$ cat src/rtl/axi_tb_pkg.sv
`default_nettype none
// ============================================================================
// Module      : axi_tb_pkg
// Description : Shared types for the AXI write-slave responder: response
//               encoding, default bus widths and queue entry layouts.
// Revision    : 1.0  initial release
// ============================================================================
package axi_tb_pkg;

    localparam int AXI_ID_W_DEFAULT   = 4;
    localparam int AXI_DATA_W_DEFAULT = 32;

    typedef enum logic [1:0] {
        OKAY   = 2'b00,
        EXOKAY = 2'b01,
        SLVERR = 2'b10,
        DECERR = 2'b11
    } resp_e;

    typedef struct packed {
        logic [AXI_ID_W_DEFAULT-1:0] id;
        logic [7:0]                  len;
    } aw_entry_t;

    typedef struct packed {
        logic [AXI_ID_W_DEFAULT-1:0] id;
        resp_e                       resp;
    } b_entry_t;

endpackage
`default_nettype wire

$ cat src/rtl/sync_fifo_ostd.sv
`default_nettype none
// ============================================================================
// Module      : sync_fifo_ostd
// Description : Small synchronous FIFO for outstanding-request bookkeeping.
//               Supports push and pop in the same cycle. DEPTH must be a
//               power of two so the pointers wrap naturally.
// Ports       : aclk/aresetn (async, active-low) / srst (sync clear)
//               push, push_data      - write side (ignored when full)
//               pop, pop_data        - read side, pop_data shows the head
//               full, empty, count   - occupancy status
// Revision    : 1.0  initial release
// ============================================================================
module sync_fifo_ostd #(
    parameter int WIDTH = 8,
    parameter int DEPTH = 4
) (
    input  logic                     aclk,
    input  logic                     aresetn,
    input  logic                     srst,
    input  logic                     push,
    input  logic [WIDTH-1:0]         push_data,
    input  logic                     pop,
    output logic [WIDTH-1:0]         pop_data,
    output logic                     full,
    output logic                     empty,
    output logic [$clog2(DEPTH):0]   count
);

    localparam int c_ptr_w = $clog2(DEPTH);
    localparam int c_cnt_w = c_ptr_w + 1;

    logic [WIDTH-1:0]   r_mem [DEPTH];
    logic [c_ptr_w-1:0] r_wr_ptr;
    logic [c_ptr_w-1:0] r_rd_ptr;
    logic [c_cnt_w-1:0] r_count;
    logic               w_do_push;
    logic               w_do_pop;

    assign full      = (r_count == c_cnt_w'(DEPTH));
    assign empty     = (r_count == '0);
    assign count     = r_count;
    assign pop_data  = r_mem[r_rd_ptr];
    assign w_do_push = push && !full;
    assign w_do_pop  = pop && !empty;

    always_ff @(posedge aclk or negedge aresetn) begin
        if (!aresetn) begin
            r_wr_ptr <= '0;
            r_rd_ptr <= '0;
            r_count  <= '0;
            for (int i = 0; i < DEPTH; i++) r_mem[i] <= '0;
        end else if (srst) begin
            r_wr_ptr <= '0;
            r_rd_ptr <= '0;
            r_count  <= '0;
            for (int i = 0; i < DEPTH; i++) r_mem[i] <= '0;
        end else begin
            if (w_do_push) begin
                r_mem[r_wr_ptr] <= push_data;
                r_wr_ptr        <= r_wr_ptr + c_ptr_w'(1);
            end
            if (w_do_pop) begin
                r_rd_ptr <= r_rd_ptr + c_ptr_w'(1);
            end
            case ({w_do_push, w_do_pop})
                2'b10:   r_count <= r_count + c_cnt_w'(1);
                2'b01:   r_count <= r_count - c_cnt_w'(1);
                default: r_count <= r_count;
            endcase
        end
    end

endmodule
`default_nettype wire

$ cat src/rtl/axi_slv_wr_responder.sv
`default_nettype none
// ============================================================================
// Module      : axi_slv_wr_responder
// Description : AXI write slave responder. Queues AW requests, sinks W beats
//               against the head request, checks beat count and WID, and
//               returns in-order B responses (OKAY / SLVERR). Sticky error
//               flags err_len / err_id report any protocol violation seen.
// Ports       : aclk, aresetn (async, active-low), srst (sync clear)
//               AW: in_awvalid/out_awready/in_awid/in_awlen
//               W : in_wvalid/out_wready/in_wid/in_wdata/in_wstrb/in_wlast
//               B : out_bvalid/in_bready/out_bid/out_bresp
//               Status: err_len, err_id, ostd_cnt
// Config      : `define SLV_RAND_BP_EN adds LFSR-driven random backpressure
//               on out_awready (lfsr[0]) and out_wready (lfsr[1]).
// Revision    : 1.0  initial release
// ============================================================================
module axi_slv_wr_responder
    import axi_tb_pkg::*;
#(
    parameter int AXI_ID_W        = AXI_ID_W_DEFAULT,
    parameter int AXI_DATA_W      = AXI_DATA_W_DEFAULT,
    parameter int SLV_OSTDREQ_NUM = 4,
    parameter int clk_period      = 5
) (
    input  logic                           aclk,
    input  logic                           aresetn,
    input  logic                           srst,
    input  logic                           in_awvalid,
    output logic                           out_awready,
    input  logic [AXI_ID_W-1:0]            in_awid,
    input  logic [7:0]                     in_awlen,
    input  logic                           in_wvalid,
    output logic                           out_wready,
    input  logic [AXI_ID_W-1:0]            in_wid,
    input  logic [AXI_DATA_W-1:0]          in_wdata,
    input  logic [AXI_DATA_W/8-1:0]        in_wstrb,
    input  logic                           in_wlast,
    output logic                           out_bvalid,
    input  logic                           in_bready,
    output logic [AXI_ID_W-1:0]            out_bid,
    output logic [1:0]                     out_bresp,
    output logic                           err_len,
    output logic                           err_id,
    output logic [$clog2(SLV_OSTDREQ_NUM):0] ostd_cnt
);

    localparam int                c_cnt_w    = $clog2(SLV_OSTDREQ_NUM) + 1;
    localparam logic [c_cnt_w-1:0] c_full_cnt = c_cnt_w'(SLV_OSTDREQ_NUM);

    typedef struct packed {
        logic [AXI_ID_W-1:0] id;
        logic [7:0]          len;
    } aw_slot_t;

    typedef struct packed {
        logic [AXI_ID_W-1:0] id;
        logic [1:0]          resp;
    } b_slot_t;

    // Output skew of the original driver is a simulation artefact; every
    // output here already changes only just after the clock edge.
    generate
        if (clk_period > 0) begin : g_skew_free_outputs
        end
    endgenerate

    aw_slot_t           w_aw_push_data;
    aw_slot_t           w_aw_head;
    logic               w_aw_full;
    logic               w_aw_empty;
    logic [c_cnt_w-1:0] w_aw_count;
    b_slot_t            w_b_push_data;
    b_slot_t            w_b_head;
    logic               w_b_full;
    logic               w_b_empty;
    logic [c_cnt_w-1:0] w_b_count;

    logic               r_awready;
    logic               r_wready;
    logic [8:0]         r_beat_cnt;
    logic               r_id_bad;
    logic               r_err_len;
    logic               r_err_id;

    logic               w_aw_fire;
    logic               w_w_fire;
    logic               w_cnt_hit;
    logic               w_id_ok;
    logic               w_burst_end;
    logic               w_len_ok;
    logic               w_burst_id_bad;
    logic               w_b_pop;
    logic [c_cnt_w-1:0] w_aw_cnt_nxt;
    logic [c_cnt_w-1:0] w_b_cnt_nxt;
    logic               w_bp_aw;
    logic               w_bp_w;
    logic               w_unused_wpayload;

    // Write data and strobes are sunk without being stored.
    assign w_unused_wpayload = ^{in_wdata, in_wstrb, w_aw_full, w_b_full, w_aw_empty};

    assign w_aw_fire      = in_awvalid && r_awready;
    assign w_w_fire       = in_wvalid && r_wready;
    assign w_cnt_hit      = (r_beat_cnt == {1'b0, w_aw_head.len});
    assign w_id_ok        = (in_wid == w_aw_head.id);
    // A burst closes on wlast or on reaching the announced length, whichever
    // comes first; both must coincide for the length to be correct.
    assign w_burst_end    = w_w_fire && (in_wlast || w_cnt_hit);
    assign w_len_ok       = w_cnt_hit && in_wlast;
    assign w_burst_id_bad = r_id_bad || !w_id_ok;
    assign w_b_pop        = !w_b_empty && in_bready;

    assign w_aw_push_data = '{id: in_awid, len: in_awlen};
    assign w_b_push_data  = '{id: w_aw_head.id,
                              resp: (w_len_ok && !w_burst_id_bad) ? OKAY : SLVERR};

    // Occupancy after this edge; ready flops are loaded from these so the
    // registered ready always reflects the queue state it is presented with.
    assign w_aw_cnt_nxt = w_aw_count + c_cnt_w'(w_aw_fire) - c_cnt_w'(w_burst_end);
    assign w_b_cnt_nxt  = w_b_count + c_cnt_w'(w_burst_end) - c_cnt_w'(w_b_pop);

`ifdef SLV_RAND_BP_EN
    logic [15:0] r_lfsr;
    logic [15:0] w_lfsr_nxt;

    // Fibonacci LFSR, taps 16,14,13,11 (right-shifting form).
    assign w_lfsr_nxt = {r_lfsr[0] ^ r_lfsr[2] ^ r_lfsr[3] ^ r_lfsr[5], r_lfsr[15:1]};
    assign w_bp_aw    = w_lfsr_nxt[0];
    assign w_bp_w     = w_lfsr_nxt[1];

    always_ff @(posedge aclk or negedge aresetn) begin
        if (!aresetn) begin
            r_lfsr <= 16'hACE1;
        end else if (srst) begin
            r_lfsr <= 16'hACE1;
        end else begin
            r_lfsr <= w_lfsr_nxt;
        end
    end
`else
    assign w_bp_aw = 1'b1;
    assign w_bp_w  = 1'b1;
`endif

    always_ff @(posedge aclk or negedge aresetn) begin
        if (!aresetn) begin
            r_awready  <= 1'b0;
            r_wready   <= 1'b0;
            r_beat_cnt <= '0;
            r_id_bad   <= 1'b0;
            r_err_len  <= 1'b0;
            r_err_id   <= 1'b0;
        end else if (srst) begin
            r_awready  <= 1'b0;
            r_wready   <= 1'b0;
            r_beat_cnt <= '0;
            r_id_bad   <= 1'b0;
            r_err_len  <= 1'b0;
            r_err_id   <= 1'b0;
        end else begin
            r_awready <= (w_aw_cnt_nxt != c_full_cnt) && w_bp_aw;
            r_wready  <= (w_aw_cnt_nxt != '0) && (w_b_cnt_nxt != c_full_cnt) && w_bp_w;
            if (w_w_fire) begin
                if (w_burst_end) begin
                    r_beat_cnt <= '0;
                    r_id_bad   <= 1'b0;
                end else begin
                    r_beat_cnt <= r_beat_cnt + 9'd1;
                    r_id_bad   <= w_burst_id_bad;
                end
                if (!w_id_ok) r_err_id <= 1'b1;
            end
            if (w_burst_end && !w_len_ok) r_err_len <= 1'b1;
        end
    end

    sync_fifo_ostd #(
        .WIDTH ($bits(aw_slot_t)),
        .DEPTH (SLV_OSTDREQ_NUM)
    ) u_aw_fifo (
        .aclk      (aclk),
        .aresetn   (aresetn),
        .srst      (srst),
        .push      (w_aw_fire),
        .push_data (w_aw_push_data),
        .pop       (w_burst_end),
        .pop_data  (w_aw_head),
        .full      (w_aw_full),
        .empty     (w_aw_empty),
        .count     (w_aw_count)
    );

    sync_fifo_ostd #(
        .WIDTH ($bits(b_slot_t)),
        .DEPTH (SLV_OSTDREQ_NUM)
    ) u_b_fifo (
        .aclk      (aclk),
        .aresetn   (aresetn),
        .srst      (srst),
        .push      (w_burst_end),
        .push_data (w_b_push_data),
        .pop       (w_b_pop),
        .pop_data  (w_b_head),
        .full      (w_b_full),
        .empty     (w_b_empty),
        .count     (w_b_count)
    );

    assign out_awready = r_awready;
    assign out_wready  = r_wready;
    assign out_bvalid  = !w_b_empty;
    assign out_bid     = w_b_head.id;
    assign out_bresp   = w_b_head.resp;
    assign err_len     = r_err_len;
    assign err_id      = r_err_id;
    assign ostd_cnt    = w_aw_count;

endmodule
`default_nettype wire

$ cat config.mk
export PLATFORM = ihp-sg13g2
export DESIGN_NAME = axi_slv_wr_responder
export DESIGN_NICKNAME = d
export VERILOG_FILES = /design/src/rtl/axi_tb_pkg.sv /design/src/rtl/sync_fifo_ostd.sv /design/src/rtl/axi_slv_wr_responder.sv
export SDC_FILE = /design/constraint.sdc
export NUM_CORES = 1
export LEC_CHECK = 0
export BUFFER_PORTS_ARGS = -buffer_cell sg13g2_buf_4
export CORE_ASPECT_RATIO = 2
export CORE_UTILIZATION = 63
export DETAILED_ROUTE_END_ITERATION = 7
export GPL_TIMING_DRIVEN = 0
export PLACE_DENSITY_LB_ADDON = 0.08
export SLEW_MARGIN = 15
export SYNTH_ARGS = -nofsm -noshare
export SYNTH_HDL_FRONTEND = slang
export SYNTH_HIERARCHICAL = 1
export SYNTH_SLANG_ARGS = --single-unit
$ cat constraint.sdc
create_clock -name aclk -period 4.56 [get_ports aclk]
set_input_delay 0.456 -clock aclk [delete_from_list [all_inputs] [get_ports aclk]]
set_output_delay 0.456 -clock aclk [all_outputs]
set_load 0.05 [all_outputs]
# Yosys cells after proc, flatten, opt, wreduce, memory -nomap -nowiden
# Index checks and enable logic that the tools add are counted.
# op_classes
reduce_logical,35
muxes,42
bitwise,4
order_cmp,6
addsub,13
eq_ne,11
# op_table
cell,n
$mux 48,2
$bwmux 48,1
$mux 24,2
$mux 12,3
$mux 9,3
$bmux 12 s2,1
$bwmux 24,1
$demux 12 s2,1
$mux 2,9
$mux 6,3
$logic_and 1x1->1,14
$bmux 6 s2,1
$demux 6 s2,1
$ge 3x3->1 const B,4
$not 2->3,4
$pmux 3 s2,2
$reduce_bool 2->1,6
$mux 1,10
$add 9x1->9 const B,1
$eq 9x8->1,1
$reduce_bool 3->1,3
$add 2x1->2 const B,4
$logic_not 1->1,7
$add 3x1->3,2
other kinds (14),25
# totals
word_cells,131
regBits,100
inputBits,59
out_inout_bits,14

# Depth between registers and ports, before layout
# Gate-level depths: netlist (run 1).
# logic_depth
depth_word,13
ltp_mapped,14
ltp_nobuf,10

# By module
# The synthesis (run 1) kept the hierarchy.
# by_module_without_submodules
module,seq_area_each_um2,area_per_inst_um2,cells_each,instances
sync_fifo_ostd (u_aw_fifo),2694.4,5151.0,278,1
sync_fifo_ostd (u_b_fifo),1518.7,3010.1,150,1
axi_slv_wr_responder,685.8,1848.9,125,1

# Worst setup path after synthesis (run 1)
# No wires, ideal clock.
# synth_timing
kind,flip-flop to flip-flop
from,register u_aw_fifo.r_rd_ptr[0]
to,register u_b_fifo/r_mem[19] (netlist bit)
slack_ns,2.377
setup_ns,0.122
period_less_slack_ns,2.183
required_ns,4.438
n_path_buf,3
arrival_ns,2.061
path_stages_with_launch,13
cell_sequence,dfrbpq_1 buf_2 buf_2 mux4_1 xnor2_1 nand3_1 nor4_2 o21ai_1 buf_2 inv_1 o21ai_1 nor3_2 mux2_1
# synth_lines
element,line,source
from (decl),sync_fifo_ostd.sv:34,logic [c_ptr_w-1:0] r_rd_ptr;
from (signal assigned),sync_fifo_ostd.sv:63,r_rd_ptr <= r_rd_ptr + c_ptr_w'(1);
"to (signal, indexed assignment)",sync_fifo_ostd.sv:59,r_mem[r_wr_ptr] <= push_data;
to (decl),sync_fifo_ostd.sv:32,logic [WIDTH-1:0] r_mem [DEPTH];

==> results of run 1 <==
registers in the layout (all words and copies together), names as in the netlist, 2 cells and up:
signal,cells
r_beat_cnt,9
u_aw_fifo/count,3
u_aw_fifo/r_mem,48
u_aw_fifo/r_rd_ptr,2
u_aw_fifo/r_wr_ptr,2
u_b_fifo/count,3
u_b_fifo/r_mem,24
u_b_fifo/r_rd_ptr,2
u_b_fifo/r_wr_ptr,2
where the power goes:
| part | switching, uW | internal, uW |
|---|---|---|
| clock | 266 | 533 |
| combinational | 91.0 | 75.2 |
| sequential | 7.06 | 1210 |
through the flow:
step,area (um^2),hold slack [ns],instances
after global routing,11800,0.300,674
after CTS,11800,0.278,674
after global placement,10500,0.277,589
after detailed placement,10900,0.269,645
final,11800,0.276,674
after floorplan,10000,0.265,553
how the worst min path moves through the flow:
stage / start / end / cells after the start
after CTS: u_aw_fifo/count[0] / out_wready / 1
after floorplan: r_id_bad / r_id_bad / 2
after detailed placement: u_aw_fifo/count[0] / out_wready / 1
after global placement: r_id_bad / r_id_bad / 2
after global routing: u_aw_fifo/count[0] / out_wready / 1
final: u_aw_fifo/count[0] / out_wready / 1
per-layer routing:
layer | vias to the layer above | part of all wire (%)
Metal1 | 2247 | -
Metal2 | 2209 | 58
Metal3 | 237 | 34
Metal4 | 0 | 8.4
Metal5 | - | 0
area by class of cell:
class                           instances  area [um^2]
Buffer                                 36          423
Clock buffer                           17          749
Clock inverter                         12         65.3
Fill cell                             647         3690
Inverter                               15         81.6
Multi-Input combinational cell        400         4590
Sequential cell                       100         4900
Tie cell                                2         14.5
Timing Repair Buffer                   92          929
worst max-delay path, stage by stage, from the launching register on:
cell and delay [ns]:
dfrbpq_1 0.17, buf_2 0.13, buf_2 0.15, buf_1 0.38
mux4_1 0.36, xnor2_1 0.11, nand3_1 0.13, nor4_2 0.20
o21ai_1 0.09, buf_2 0.12, inv_1 0.04, buf_1 0.17
buf_1 0.16, o21ai_1 0.15, nor3_2 0.32, mux2_1 0.24
placed cells by master, fill, tap and decap left out, types with 3 or more instances in the layout:
cell type and n:
buf_1 73, buf_8 4, mux2_1 34, a21oi_1 58, nand3_1 4, a221oi_1 5, mux4_1 18, nor4_1 7
xor2_1 5, nor2b_1 61, dfrbpq_1 100, nand2b_1 12, nor2_1 14, xnor2_1 17, and2_1 4, nor3_1 16
buf_16 18, inv_1 27, buf_4 38, nand2_1 88, nand3b_1 7, a21o_1 5, nand4_1 3, o21ai_1 22
buf_2 12
==> flow_summary.json, run 1 <==
{
  "dr_wl_metal4_um": 1720,
  "root_buffer": "buf_8",
  "max_slew_margin_pct": 82.2,
  "route.metal3.wl_um": 6940,
  "cap_viol_max_count": 0,
  "grt_use_metal3_pct": 12.7,
  "synth_area_mm2": 0.0100,
  "worstSetupPathType": "flip-flop to flip-flop",
  "tns_ns": 0,
  "post-route-drc-count": 0,
  "gr-total-overflow": 0,
  "reg2reg_to": "u_b_fifo/r_mem[19]",
  "cts_buffers": 17,
  "vias": 4693,
  "gr-usage-metal4_pct": 1.09,
  "regToRegSetupSlack_ns": 1.50,
  "postSynthAreaPerCell_um2": 18.1,
  "finish.net_count": 723,
  "drtIter0Drc": 305,
  "antenna_found_initial": 0,
  "totalWireLength_um": 20600,
  "worstMarginPinSlew_ns": 0.447,
  "ant_nets": 0,
  "rows": 46,
  "p_leak_uw": 0.309,
  "viasPerCell": 6.96,
  "clock_sinks": 100,
  "diodes": 0,
  "end_kind": "flip-flop",
  "drv_slew": 0,
  "wl_per_cell_um": 30.5,
  "use_metal2_pct": 33.0,
  "insertion_delay_ns": 0.30,
  "rsz0062_at_grt": "false",
  "cts_tree": "done",
  "die_width_um": 124,
  "synthCells": 552,
  "endpoint": "u_b_fifo/r_mem[19]",
  "numPortBuffers": 36,
  "grt_pass1_vias": 4496,
  "drv_fanout": 1,
  "initial_core_util_pct": 64.8,
  "first_pass_iters": 4,
  "fin_crit_ns": 3.06,
  "area_growth_pct": 17.5,
  "grt_max_degree": 17,
  "cp.arrival_ns": 3.24,
  "setup.worst_path.start_class": "flip-flop",
  "ir_worst_vdd_mv": 1.56,
  "cts_resized": 0,
  "pre_cts_ws_ns": 1.48,
  "layout-drive-gt1-share_pct": 12.3,
  "dp_hpwl_um": 16100,
  "hold_viol": 0,
  "total_power_uw": 2180,
  "gp_congestion": 0.465,
  "skew_ns": 0.00670,
  "grt_use_total_pct": 11.0,
  "setup_ws_ns": 1.50,
  "path_clk_slew_ns": 0.03,
  "crit_fanout": 8,
  "die_h_um": 213,
  "finalCritPeriodShare_pct": 67.1,
  "cts-htree-levels": 4,
  "setup_violations": 0,
  "clk_path_buf_depth": 2,
  "die-area_mm2": 0.0265,
  "core_mm2": 0.0154,
  "cts_setup_buffers": 0,
  "status": "complete, but fails checks",
  "power.density_mw_per_mm2": 186,
  "tap_cells": 0,
  "cts_hold_buf": 0,
  "rr_startpoint": "u_aw_fifo/r_rd_ptr[0]",
  "io_pins": 73,
  "maxClockFrequency_mhz": 327,
  "grt_most_used_layer": "Metal2",
  "worstRegToRegCells": 15,
  "grt_pass1_wl_um": 31700,
  "critPathLaunch": "u_aw_fifo/r_rd_ptr[0]",
  "wirelength_metal2_um": 11900,
  "yosysWarnings": 5,
  "violations": "fanout limit",
  "fin_util_pct": 76.1,
  "required_ns": 4.74,
  "holdCritPathClass": "flip-flop to flip-flop"
}
Note: power is estimated with default switching activity, not from simulation.
==> run 2, diff against run 1 <==
CORE_UTILIZATION = 53   (was 63)
clock period = 2.46 ns   (was 4.56 ns; I/O delays follow)
==> run 2 against run 1 <==
Net effect: the run still ends with fanout limit unresolved; flip-flop and latch count unchanged; critical path depth unchanged; routed wire length increased by 1.5%; setup slack got worse by 1.3 ns; sequential share of layout area decreased by 0.43 points; combinational power increased by 92%; utilization decreased by 12 points; cell count increased by 0.45%; hold slack got worse by 0.15 ns; clock-buffer cell count unchanged; largest power group unchanged.
==> flow_summary.json, run 2 (synthesis results as in run 1) <==
{
  "holdCritPathClass": "primary input to flip-flop",
  "finish.net_count": 726,
  "p_leak_uw": 0.493,
  "maxClockFrequency_mhz": 446,
  "cap_viol_max_count": 0,
  "drtIter0Drc": 403,
  "drv_slew": 0,
  "cp.arrival_ns": 2.40,
  "vias": 4569,
  "dp_cells": 645,
  "hold_viol": 0,
  "hold_start": "in_awlen[3]",
  "crit_fanout": 8,
  "grt_pass1_wl_um": 32700,
  "final_common_cell": "dfrbpq_1",
  "grt_pass1_vias": 4517,
  "stdcell_count": 677,
  "finalCritPeriodShare_pct": 91.2,
  "gr-total-overflow": 0,
  "top_register": "u_aw_fifo/r_mem",
  "post-route-drc-count": 0,
  "power.density_mw_per_mm2": 342,
  "clock_sinks": 100,
  "die-area_mm2": 0.0303,
  "rsz0062_at_grt": "false",
  "slowest_delay_ns": 0.25,
  "reg.largest.list": "u_aw_fifo/r_mem: 48 flops, u_b_fifo/r_mem: 24 flops, r_beat_cnt: 9 flops",
  "core_mm2": 0.0186,
  "wl_per_cell_um": 30.9,
  "layout_common_cells": "dfrbpq_1, nand2_1, buf_1",
  "setup.worst_path.start_class": "flip-flop",
  "fin_crit_ns": 2.24,
  "layout-drive-gt1-share_pct": 13.6,
  "critPathLaunch": "u_aw_fifo/r_rd_ptr[0]",
  "worstMarginPinSlew_ns": 0.409,
  "critPathSlowestCell": "mux4_1",
  "rr_startpoint": "u_aw_fifo/r_rd_ptr[0]",
  "fillers": 936,
  "io_pins": 73,
  "cts_buffers": 17,
  "worstSetupPathType": "flip-flop to flip-flop",
  "setup_violations": 0,
  "path_clk_slew_ns": 0.03,
  "path_buf_inv": 7,
  "largest_reg_flops": 48,
  "grt_max_degree": 17,
  "cts-htree-levels": 4,
  "insertion_delay_ns": 0.30,
  "clk_path_buf_depth": 2,
  "total_power_uw": 4060,
  "path_delay_family": "buffers and inverters",
  "die_h_um": 229,
  "totalWireLength_um": 20900,
  "gp_congestion": 0.459,
  "antenna_found_initial": 0,
  "ant_nets": 0,
  "cts_hold_buf": 0,
  "multi_input_area_mm2": 0.00460,
  "initial_core_util_pct": 53.8,
  "area.sequential_mm2": 0.00490,
  "path_cells": "buf_4 -> buf_8 -> buf_8 -> mux4_1 -> xnor2_1 -> nand3_1 -> nor4_2 -> o21ai_1 -> buf_2 -> inv_1 -> buf_8 -> buf_4 -> nor2b_2 -> a21oi_1 -> nor4_1",
  "diodes": 0,
  "ir_worst_vdd_mv": 3.88,
  "die_width_um": 132,
  "end_kind": "flip-flop",
  "max_slew_margin_pct": 83.7,
  "regToRegSetupSlack_ns": 0.22,
  "violations": "fanout limit",
  "grt_use_total_pct": 10.0,
  "required_ns": 2.62,
  "status": "complete, but fails checks",
  "tap_cells": 0,
  "drv_fanout": 1,
  "area_growth_pct": 18.7,
  "crit_top_cell": "buf_8",
  "numPortBuffers": 36,
  "viasPerCell": 6.75,
  "skew_ns": 0.00564,
  "first_pass_iters": 4,
  "rows": 51,
  "cts_tree": "done",
  "dp_hpwl_um": 16400,
  "root_buffer": "buf_8"
}
[run 2: stage by stage]
stage	worst slack (ns)	hold slack [ns]	util (%)	instance area (um^2)	TNS, ns
6_report	0.216	0.129	63.9	11900	0
5_1_grt	0.0181	0.100	63.9	11900	0
4_1_cts	0.0350	0.100	63.6	11800	0
3_5_place_dp	-0.670	0.282	58.8	10900	-13.87
3_3_place_gp	-0.412	0.279	56.6	10500	-6.76
2_1_floorplan	0.277	0.265	-	10000	0
[run 2: path summary, 6_finish.rpt]
path | endpoint | cells after the start
setup / recovery | u_b_fifo/count[2] | 15
hold / removal | u_aw_fifo/r_mem[27] | 3
setup reg to reg | u_b_fifo/count[2] | 15
hold reg to reg | out_wready | 1
max in group asynchronous | u_aw_fifo/r_mem[42] | 6
min in group asynchronous | u_aw_fifo/r_rd_ptr[1] | 3
[run 2: worst min-delay path, cell delays in order]
cell and delay, ns:
buf_4 0.06, nand2_1 0.03, a21oi_1 0.05
[run 2: area by class of cell]
type | count | area share, %
inverter | 15 | 0.687
sequential | 100 | 41.2
multi-input combinational | 400 | 38.7
timing repair buffer | 97 | 8.74
clock inverter | 12 | 0.550
clock buffer | 17 | 6.31
buffer | 34 | 3.61
tie | 2 | 0.122
[run 2: where the power goes]
group / total, uW / internal, uW / switching [uW]
logic: 319 / 148 / 171
clock network: 1490 / 988 / 500
registers: 2250 / 2240 / 13.1
[run 2: timing repair]
action | 4_1_cts | 5_1_grt
endpoints found under the setup margin | 41 | 25
resized for setup | 10 | 7
pin swaps | 3 | 2
setup buffers | 3 | 2
[run 2: layer usage]
metal | vias to the layer above | global-route usage [%] | wire, um
Metal5 | - | 0 | 4
Metal4 | 4 | 1.11 | 1370
Metal3 | 158 | 11.7 | 7200
Metal2 | 2159 | 29.8 | 12300
Metal1 | 2248 | - | -
==> run 3, diff against run 2 <==
CORE_ASPECT_RATIO = 1.25   (was 2)
==> run 3 against run 2 <==
Net effect: the flow still finishes with violations (fanout limit); design area is 0.52% lower; die area is 1.7% lower; register-to-register slack worse by 0.09 ns; clock power hardly changed; cell count is 0.44% lower; sequential power hardly changed; via count is 2.6% lower; first-iteration DRC count is 41% lower; flip-flop and latch count stayed put; setup slack worse by 0.089 ns; non-clock buffer count is 3 lower; largest cell class unchanged; largest power group unchanged; highest routed layer unchanged.
==> flow_summary.json, run 3 (synthesis results as in run 1) <==
{
  "antenna_found_initial": 0,
  "grt_max_degree": 17,
  "max_slew_margin_pct": 84.6,
  "setup.worst_path.start_class": "flip-flop",
  "reg2reg_to": "u_b_fifo/r_mem[9]",
  "setup_ws_ns": 0.127,
  "endpoint": "u_b_fifo/r_mem[9]",
  "die_width_um": 158,
  "drv_slew": 0,
  "p_leak_uw": 0.495,
  "grt_pass1_wl_um": 30800,
  "worstSetupPathType": "flip-flop to flip-flop",
  "ir_worst_vdd_mv": 7.99,
  "regToRegSetupSlack_ns": 0.13,
  "hold_start": "in_awid[0]",
  "viasPerCell": 6.60,
  "cts_buffers": 17,
  "end_kind": "flip-flop",
  "path_clk_slew_ns": 0.03,
  "diodes": 0,
  "critPathLaunch": "u_aw_fifo/r_rd_ptr[0]",
  "grt_use_total_pct": 9.07,
  "post-route-drc-count": 0,
  "area_growth_pct": 18.1,
  "rr_startpoint": "u_aw_fifo/r_rd_ptr[0]",
  "root_buffer": "buf_8",
  "gp_congestion": 0.457,
  "final_common_cell": "dfrbpq_1",
  "power.density_mw_per_mm2": 343,
  "fillers": 920,
  "status": "complete, but fails checks",
  "hold_viol": 0,
  "layout-drive-gt1-share_pct": 13.4,
  "clk_path_buf_depth": 2,
  "first_pass_iters": 4,
  "die_h_um": 189,
  "cts-htree-levels": 4,
  "cap_viol_max_count": 0,
  "clock_sinks": 100,
  "holdCritPathClass": "primary input to flip-flop",
  "dp_hpwl_um": 14800,
  "finish.net_count": 723,
  "maxClockFrequency_mhz": 429,
  "core_mm2": 0.0185,
  "tap_cells": 0,
  "die-area_mm2": 0.0298,
  "setup_violations": 0,
  "wl_per_cell_um": 29.0,
  "drtIter0Drc": 238,
  "rows": 40,
  "reg.largest.list": "u_aw_fifo/r_mem: 48 flops, u_b_fifo/r_mem: 24 flops, r_beat_cnt: 9 flops",
  "grt_pass1_vias": 4505,
  "largest_reg_flops": 48,
  "cp.arrival_ns": 2.51,
  "ant_nets": 0,
  "finalCritPeriodShare_pct": 94.8,
  "top_register": "u_aw_fifo/r_mem",
  "violations": "fanout limit",
  "numPortBuffers": 36,
  "layout_common_cells": "dfrbpq_1, nand2_1, buf_1",
  "hold_ws_ns": 0.130,
  "worstRegToRegCells": 16,
  "cts_tree": "done",
  "totalWireLength_um": 19600,
  "gr-total-overflow": 0,
  "crit_fanout": 8,
  "required_ns": 2.63,
  "stdcell_count": 674,
  "tns_ns": 0,
  "initial_core_util_pct": 54.0,
  "dp_cells": 645,
  "fin_crit_ns": 2.33,
  "skew_ns": 0.00775,
  "io_pins": 73,
  "drv_fanout": 1,
  "multi_input_area_mm2": 0.00460,
  "vias": 4448,
  "insertion_delay_ns": 0.30,
  "pre_cts_ws_ns": -0.475,
  "worstMarginPinSlew_ns": 0.385,
  "area.sequential_mm2": 0.00490
}
run 3: cell types whose count changed in the layout (fill, tap and decap cells not counted), sizes merged:
| cell | delta |
|---|---|
| buf | -3 |
run 3: final cells by class:
cell class                      instances  area share [%]
Buffer                                 34            3.49
Timing Repair Buffer                   94            8.43
Clock inverter                         12           0.553
Sequential cell                       100            41.5
Clock buffer                           17            6.34
Inverter                               15           0.691
Multi-Input combinational cell        400            38.9
Tie cell                                2           0.123
run 3: worst min path at each step:
stage / end / slack [ns] / depth (start not counted)
floorplan: r_id_bad / 0.27 / 2
global placement: err_len / 0.28 / 2
detailed placement: out_wready / 0.27 / 1
CTS: u_aw_fifo/r_mem[21] / 0.11 / 3
global route: u_aw_fifo/r_mem[21] / 0.11 / 3
finish: u_aw_fifo/r_mem[8] / 0.13 / 3
run 3: worst max-delay path, stage by stage, from the launching register on:
cell	delay (ns)
dfrbpq_1	0.18
buf_4	0.15
buf_8	0.14
mux4_1	0.25
xnor2_1	0.08
nand4_1	0.16
nor4_2	0.18
o21ai_1	0.08
buf_2	0.12
inv_1	0.08
buf_2	0.13
nand3b_1	0.14
a21oi_2	0.11
buf_1	0.12
buf_2	0.14
nand2b_1	0.09
a21oi_1	0.06
run 3: timing repair:
item | in CTS | in global routing
hold buffers | 0 | 0
setup buffers | 1 | 1
gates resized for setup | 7 | 5
setup endpoints to repair | 35 | 9
pin swaps | 1 | 1
run 3: layer usage:
layer   vias up  share of wire [%]  wire (um)  global-route usage (%)
Metal5        -               0.15         30                       0
Metal4        8                4.5        881                       0
Metal3      137                 39       7650                    12.8
Metal2     2059                 56      11000                    24.5
Metal1     2244                  -          -                       -
run 3: where the power goes:
group	switching [uW]	internal (uW)
Clock	499	988
Sequential	12.9	2240
Combinational	164	144
run 3: metrics by stage:
step	power, uW	utilization [%]	area [um^2]
floorplan	2450	-	10000
global placement	2550	56.9	10500
detailed placement	2580	59.1	10900
CTS	4070	63.7	11800
global route	4150	63.8	11800
finish	4050	63.8	11800
